### src/rtl/id_ex_pipe_stage.sv
// ID->EX pipeline register: valid/ready + stall, optional 2-entry skid (registered ready), flush with bubble value.
// Latency 1 cycle in->out; backpressure via in_ready_o (registered when SKID=1, combinational when SKID=0).
module id_ex_pipe_stage #(
  parameter int                DATA_W    = 112,
  parameter logic [DATA_W-1:0] FLUSH_VAL = {DATA_W{1'b0}},
  parameter int                SKID      = 1,
  parameter int                CNT_W     = 16
) (
  input  logic              clk,
  input  logic              rst,
  input  logic              in_valid_i,
  output logic              in_ready_o,
  input  logic [DATA_W-1:0] in_data_i,
  output logic              out_valid_o,
  input  logic              out_ready_i,
  output logic [DATA_W-1:0] out_data_o,
  input  logic              stall_i,
  input  logic              flush_i,
  output logic [1:0]        occupancy_o,
  output logic [CNT_W-1:0]  flush_cnt_o
);

  typedef enum logic [1:0] {
    EMPTY = 2'd0,
    ONE   = 2'd1,
    TWO   = 2'd2
  } state_t;

  state_t            state_q, state_d;
  logic [DATA_W-1:0] main_q, main_d;
  logic [DATA_W-1:0] skid_q, skid_d;
  logic [CNT_W-1:0]  flush_cnt_q;
  logic              take, put;

  assign out_valid_o = (state_q != EMPTY);
  assign out_data_o  = main_q;
  assign occupancy_o = state_q;
  assign flush_cnt_o = flush_cnt_q;

  assign take = out_valid_o & out_ready_i & ~stall_i;
  assign put  = in_valid_i & in_ready_o & ~flush_i;

  always_comb begin
    state_d = state_q;
    main_d  = main_q;
    skid_d  = skid_q;
    if (flush_i) begin
      state_d = EMPTY;
      main_d  = FLUSH_VAL;
      skid_d  = FLUSH_VAL;
    end else begin
      case (state_q)
        EMPTY: begin
          if (put) begin
            state_d = ONE;
            main_d  = in_data_i;
          end
        end
        ONE: begin
          if (put && take) begin
            main_d = in_data_i;
          end else if (put && (SKID != 0)) begin
            state_d = TWO;
            skid_d  = in_data_i;
          end else if (take) begin
            state_d = EMPTY;
            main_d  = FLUSH_VAL;
          end
        end
        TWO: begin
          if (take) begin
            state_d = ONE;
            main_d  = skid_q;
            skid_d  = FLUSH_VAL;
          end
        end
        default: begin
          state_d = EMPTY;
          main_d  = FLUSH_VAL;
          skid_d  = FLUSH_VAL;
        end
      endcase
    end
  end

  always_ff @(posedge clk) begin
    if (rst) begin
      state_q <= EMPTY;
      main_q  <= FLUSH_VAL;
      skid_q  <= FLUSH_VAL;
    end else begin
      state_q <= state_d;
      main_q  <= main_d;
      skid_q  <= skid_d;
    end
  end

  // Counts only flushes that actually killed something; sticks at all-ones.
  always_ff @(posedge clk) begin
    if (rst) begin
      flush_cnt_q <= '0;
    end else if (flush_i && (state_q != EMPTY) && (flush_cnt_q != {CNT_W{1'b1}})) begin
      flush_cnt_q <= flush_cnt_q + 1'b1;
    end
  end

  if (SKID != 0) begin : g_skid
    logic rdy_q;
    always_ff @(posedge clk) begin
      if (rst) rdy_q <= 1'b1;
      else     rdy_q <= (state_d != TWO);
    end
    assign in_ready_o = rdy_q;
  end else begin : g_noskid
    assign in_ready_o = ~out_valid_o | (out_ready_i & ~stall_i);
  end

endmodule

### config.mk
export PLATFORM = asap7
export DESIGN_NAME = id_ex_pipe_stage
export DESIGN_NICKNAME = d
export VERILOG_FILES = /design/src/rtl/id_ex_pipe_stage.sv
export SDC_FILE = /design/constraint.sdc
export NUM_CORES = 1
export LEC_CHECK = 0
export ABC_CLOCK_PERIOD_IN_PS = 250
export BUFFER_PORTS_ARGS = -buffer_cell BUFx2_ASAP7_75t_R
export CAP_MARGIN = 5
export CORE_MARGIN = 0.75
export CORE_UTILIZATION = 45
export CORNER = BC
export CTS_CLUSTER_DIAMETER = 50
export DETAILED_ROUTE_END_ITERATION = 8
export PLACE_DENSITY = 0.72
export SYNTH_ARGS = -nofsm -noshare
export SYNTH_HDL_FRONTEND = slang
export SYNTH_SLANG_ARGS = --single-unit
### constraint.sdc
# times in ps, capacitances in fF
create_clock -name clk -period 250 [get_ports clk]
set_clock_uncertainty 10 [all_clocks]
set_input_delay 50 -clock clk [delete_from_list [all_inputs] [get_ports clk]]
set_output_delay 50 -clock clk [all_outputs]
set_load 1 [all_outputs]
==> results.sh, run 1 <==
export IMPL_outcome="complete, no violations"
export IMPL_min_period_over_period=0.971
export IMPL_min_period_ps=243
export IMPL_final_cell_mix="BUFx2, INVx1, DFFHQNx1"
export IMPL_routed_via_density=7.37
export IMPL_critical_path_slowest_cell="DFFHQNx2"
export IMPL_worstPathBufferInverterCount=3
export IMPL_yosys_register_bits=243
export IMPL_detail_route_antenna_nets=0
export IMPL_fin_tns_setup_ps=0
export IMPL_synth_cells=1268
export IMPL_cp_end_kind="flip-flop"
export IMPL_drtPass1Iterations=4
export IMPL_worst_endpoint_required_ps=309
export IMPL_placeableCoreArea_sq_um=348
export IMPL_routabilityCongestion=0.551
export IMPL_post_route_cells_drive_above_1_share=0.490
export IMPL_wl_m2_um=1370
export IMPL_syn2layout_area_growth_pct=27.2
export IMPL_worst_path_dominant_cell_family="simple AND/OR/NAND/NOR gates"
export IMPL_finalWirelength_um=3970
export IMPL_switching_power_uw=724
export IMPL_internal_power_uw=2390
export IMPL_grt_start_max_net_pins=87
export IMPL_cts_clk_slew_worst_paths_ps=13
export IMPL_cpPeakStageDelay_ps=46
export IMPL_fill_cells=1708
export IMPL_pwr_share_comb=0.139
export IMPL_setup_viol=0
export IMPL_route_vias_total=13710
export IMPL_diodes=0
export IMPL_syn_avg_cell_area_sq_um=0.124
export IMPL_design_final_nets=1822
export IMPL_yosysUniqueCellTypes=30
export IMPL_htreeDepth=1
export IMPL_per_cell_routed_wire_length_um=2.13
export IMPL_final_hold_viol_count=0
export IMPL_clockBufferDepth=3
export IMPL_cts_tree="built"
export IMPL_critPathArrivalTime_ps=302
export IMPL_final_hpwl_from_detailed_placement_um=2430
export IMPL_crit_path_start_kind="flip-flop"
export IMPL_die_height_um=20.2
export IMPL_post_synth_instance_area_sq_um=158
export IMPL_fp_row_count=69
export IMPL_maxCapViolCount=0
export IMPL_tritoncts_num_buffers=28
export IMPL_cts_root_buf="BUFx4"
export IMPL_power_density_nw_per_um2=15600
export IMPL_wl_m3_um=2000
export IMPL_crit_chain="INVx3 > BUFx3 > OR5x1 > OA21x2 > BUFx6f > OR3x1 > OA211x2"
export IMPL_drcViolationCount=0
export IMPL_worst_hold_slack_ps=5.66
export IMPL_initial_util=0.453
export IMPL_crit_path_max_fanout=28
export IMPL_insertion_delay_ps=73
export IMPL_fp_dieArea_sq_um=409
export IMPL_grt_total_usage=0.113
export IMPL_layout_commonest_cell="BUFx2"
export IMPL_buffer_ports_inserted=249
export IMPL_synth_nets=1386
export IMPL_fmax_ghz=4.12
export IMPL_gr_total_overflow=0
export IMPL_synth_warnings=1
export IMPL_routed_wl_m4_um=430
export IMPL_clock_power_share=0.375
export IMPL_setup_worst_path_class="reg -> reg"
export IMPL_die_x_um=20.2
export IMPL_floorplan_io_pins=250
export IMPL_hold_class="in -> reg"
export IMPL_slew_violations=0
export IMPL_slew_headroom=0.613
export IMPL_grt_pass1_vias=12750
export IMPL_rsz0062_at_grt="no"
export IMPL_grt_first_pass_wirelength_um=6180
export IMPL_max_vdd_ir_drop_uv=4560
export IMPL_drt_initial_drc_count=430
export IMPL_fraction_of_power_spent_switching_nets=0.232
export IMPL_power_leakage_uw=0.129
export IMPL_max_slew_worst_pin_slew_ps=124
export IMPL_yosysSeqAreaShare=0.450
export IMPL_cts_sinks=243
export IMPL_seq_power_share=0.486
[area by class of cell]
class	count	area [sq um]	area share
sequential	243	70.9	0.354
tap	138	4.02	0.0201
inverter	250	11.0	0.0548
multi-input combinational	647	66.6	0.332
clock buffer	46	6.65	0.0332
clock inverter	1	0.0729	0.000364
timing repair buffer	534	41.2	0.206
[per-layer routing]
metal,vias to the layer above,track usage,part of all wire
M7,-,0,0
M6,0,0,0
M5,0,0.0277,0.043
M4,202,0.0236,0.11
M3,1059,0.245,0.50
M2,7164,0.252,0.35
M1,5285,-,-
[final timing paths]
kind | startpoint | to | slack, ps | cells after the start
hold / removal | in_data_i[85] | skid_q[85] | 6 | 4
setup reg to reg | occupancy_o[1] | out_data_o[87] | 7 | 7
setup / recovery | occupancy_o[1] | out_data_o[87] | 7 | 7
hold reg to reg | flush_cnt_o[15] | flush_cnt_o[15] | 30 | 1
[kinds of logic after synthesis]
kind of cell,Yosys count,synth area share
buffers and inverters,378,0.129
AO/OA/AOI/OAI,367,0.261
AND/OR/NAND/NOR,277,0.156
flip-flops,243,0.450
XOR/XNOR,3,0.00315
[sequential cells by signal, indices dropped and copies added (netlist names)]
name,flops
out_data_o,112
in_ready_o,1
skid_q,112
occupancy_o,2
flush_cnt_o,16
[synth_stat cells, drive strengths merged]
master / instances / area [sq um]
INV: 250 / 10.9
DFFHQN: 243 / 70.9
BUF: 128 / 9.45
OR3: 121 / 10.7
AND3: 117 / 10.2
OA21: 116 / 11.8
OA211: 115 / 13.4
AO32: 112 / 13.1
AND2: 10 / 0.875
OAI21: 9 / 1.05
OR2: 8 / 0.729
NOR2: 6 / 0.525
AO21: 5 / 0.437
NAND2: 5 / 0.437
AO22: 4 / 0.525
AOI21: 4 / 0.467
OR4: 4 / 0.437
OR5: 4 / 0.467
XNOR2: 3 / 0.496
AND5: 1 / 0.117
AOI211: 1 / 0.175
NOR3: 1 / 0.160
OA31: 1 / 0.219
[power by group through the flow]
stage	logic (uW)	clock network (uW)	registers [uW]
after floorplan	244	0	1560
after global placement	350	0	1560
after detailed placement	351	0	1560
after CTS	431	1180	1510
after global routing	452	1220	1510
final	435	1170	1510
[what timing repair did]
item                                    CTS  global route
hold endpoints to repair                117             2
resized for setup                         3             7
setup buffers                             2             3
endpoints found under the setup margin    1             2
hold buffers                            226             2
gates cloned                              0             2
[tightest hold or removal path, stage by stage]
cell and delay, ps:
BUFx2 10, BUFx2 13, BUFx2 12, AO32x1 15
[per-stage QoR]
| step | utilization | cell area (sq um) | total power (uW) | cells | worst slack (ps) |
|---|---|---|---|---|---|
| 2_1_floorplan | - | 158 | 1800 | 1268 | 12.3 |
| 3_3_place_gp | 0.506 | 176 | 1910 | 1577 | 10.0 |
| 3_5_place_dp | 0.506 | 176 | 1910 | 1577 | 8.49 |
| 4_1_cts | 0.573 | 199 | 3120 | 1852 | 0.0852 |
| 5_1_grt | 0.576 | 200 | 3190 | 1859 | 0.432 |
| 6_report | 0.576 | 200 | 3120 | 1859 | 7.22 |
(Power assumes the default switching activity.)
==> run 2: changes to the inputs <==
--- a/config.mk
+++ b/config.mk
@@ -14,6 +14,7 @@
 export CTS_CLUSTER_DIAMETER = 50
 export DETAILED_ROUTE_END_ITERATION = 8
 export PLACE_DENSITY = 0.72
+export SETUP_SLACK_MARGIN = 15.0
 export SYNTH_ARGS = -nofsm -noshare
 export SYNTH_HDL_FRONTEND = slang
 export SYNTH_SLANG_ARGS = --single-unit
==> run 2 against run 1 <==
Sequential share of layout area shrank 0.83 points. Sequential power is essentially flat. Fmax shrank 0.21%. Combinational power grew 6.7%. Die area is the same. Count of clock-buffer cells in the layout grew 3. Cell count grew 1.3%. Via count grew 2.5%. Clock power grew 4%. Critical path depth is the same. First-iteration DRC count shrank 9.3%. Critical endpoint is now out_data_o[84].
==> results.sh, run 2 (synthesis results as in run 1) <==
export IMPL_hold_path_end="occupancy_o[1]"
export IMPL_fmax_ghz=4.11
export IMPL_post_place_ws_ps=7.04
export IMPL_clockBufferDepth=3
export IMPL_place_inst=1570
export IMPL_final_hold_viol_count=0
export IMPL_reg2reg_slack_ps=7
export IMPL_hold_depth=3
export IMPL_max_vdd_ir_drop_uv=4900
export IMPL_fin_tns_setup_ps=0
export IMPL_drcViolationCount=0
export IMPL_rsz0062_at_grt="yes"
export IMPL_finalWirelength_um=4100
export IMPL_maxCapViolCount=0
export IMPL_cp_end_kind="flip-flop"
export IMPL_crit_path_start_kind="flip-flop"
export IMPL_detail_route_antenna_nets=0
export IMPL_fp_dieArea_sq_um=409
export IMPL_critPathArrivalTime_ps=304
export IMPL_final_hpwl_from_detailed_placement_um=2390
export IMPL_htreeDepth=1
export IMPL_finalNonFillerCells=1883
export IMPL_grt_total_usage=0.115
export IMPL_gr_total_overflow=0
export IMPL_cts_sinks=243
export IMPL_wl_m3_um=2050
export IMPL_crit_path_max_fanout=54
export IMPL_max_slew_worst_pin_slew_ps=102
export IMPL_min_period_over_period=0.973
export IMPL_per_cell_routed_wire_length_um=2.18
export IMPL_routed_via_density=7.46
export IMPL_buffer_ports_inserted=249
export IMPL_final_cell_mix="BUFx2, INVx1, DFFHQNx1"
export IMPL_timing_critical_path_from="occupancy_o[1]"
export IMPL_tritoncts_num_buffers=28
export IMPL_r2r_worst_path_cells=7
export IMPL_setup_worst_path_class="reg -> reg"
export IMPL_floorplan_io_pins=250
export IMPL_grt_pass1_vias=12953
export IMPL_timing_hold_worst_start="out_ready_i"
export IMPL_cts_root_buf="BUFx4"
export IMPL_slew_headroom=0.683
export IMPL_power_density_nw_per_um2=15600
export IMPL_routed_wl_m4_um=473
export IMPL_setup_viol=0
export IMPL_die_height_um=20.2
export IMPL_fp_row_count=69
export IMPL_regToRegEndpoint="out_data_o[84]"
export IMPL_wl_m2_um=1420
export IMPL_cts_tree="built"
export IMPL_post_route_cells_drive_above_1_share=0.497
export IMPL_route_vias_total=14049
export IMPL_hold_class="in -> reg"
export IMPL_layout_commonest_cell="BUFx2"
export IMPL_fin_ws_ps=6.70
export IMPL_slew_violations=0
export IMPL_drt_initial_drc_count=390
export IMPL_utilization=0.590
export IMPL_outcome="complete, no violations"
export IMPL_initial_util=0.453
export IMPL_min_period_ps=243
export IMPL_design_final_nets=1844
export IMPL_worst_endpoint_required_ps=310
export IMPL_postPlaceCellArea_sq_um=176
export IMPL_cts_clk_slew_worst_paths_ps=13
export IMPL_diodes=0
export IMPL_syn2layout_area_growth_pct=30.3
export IMPL_routabilityCongestion=0.544
export IMPL_power_leakage_uw=0.137
export IMPL_insertion_delay_ps=74
export IMPL_grt_start_max_net_pins=108
export IMPL_drtPass1Iterations=4
export IMPL_regToRegStartpoint="occupancy_o[1]"
export IMPL_grt_first_pass_wirelength_um=6260
export IMPL_die_x_um=20.2
export IMPL_placeableCoreArea_sq_um=348
export IMPL_finalInstanceArea_sq_um=205
export IMPL_dr_max_layer_used="M5"
[run 2: how the worst max path moves through the flow]
stage	end	slack [ps]
2_1_floorplan	out_data_o[43]	17
3_3_place_gp	out_data_o[66]	9
3_5_place_dp	out_data_o[67]	7
4_1_cts	out_data_o[17]	14
5_1_grt	out_data_o[84]	7
6_report	out_data_o[84]	7
[run 2: power by group]
| group | switching [uW] | internal, uW | leakage, uW |
|---|---|---|---|
| Sequential | 7.78 | 1510 | 0.0400 |
| Clock | 524 | 697 | 0.00591 |
| Combinational | 204 | 260 | 0.0906 |
| Total | 736 | 2460 | 0.137 |
[run 2: what timing repair did]
item | 4_1_cts | 5_1_grt
hold buffers | 227 | 6
gates cloned | 4 | 9
hold endpoints to repair | 117 | 6
endpoints found under the setup margin | 2 | 115
pin swaps | 1 | 25
resized for setup | 12 | 41
setup buffers | 6 | 12
[run 2: critical path: stages (launching register included)]
cell      delay, ps
DFFHQNx2         48
BUFx3            18
AND2x4           15
BUFx3            19
BUFx24           22
OA21x2           29
OR3x1            20
OA211x2          27
[run 2: cell type report]
cell class	instances	area, sq um
clock buffer	49	7.10
fill	1733	143
timing repair buffer	555	45.5
inverter	250	11.0
tap	138	4.02
sequential	243	70.9
multi-input combinational	648	66.8
[run 2: routing by layer]
metal / global-route usage / up-vias
M2: 0.255 / 7375
M1: - / 5333
M7: 0 / -
M3: 0.249 / 1114
M6: 0 / 0
M5: 0.0268 / 0
M4: 0.0280 / 227
[run 2: per-stage QoR]
stage	power, uW	hold slack, ps
global route	3270	0.0267
CTS	3180	0.897
global placement	1910	28.9
finish	3200	3.92
detailed placement	1910	29.6
floorplan	1800	26.9
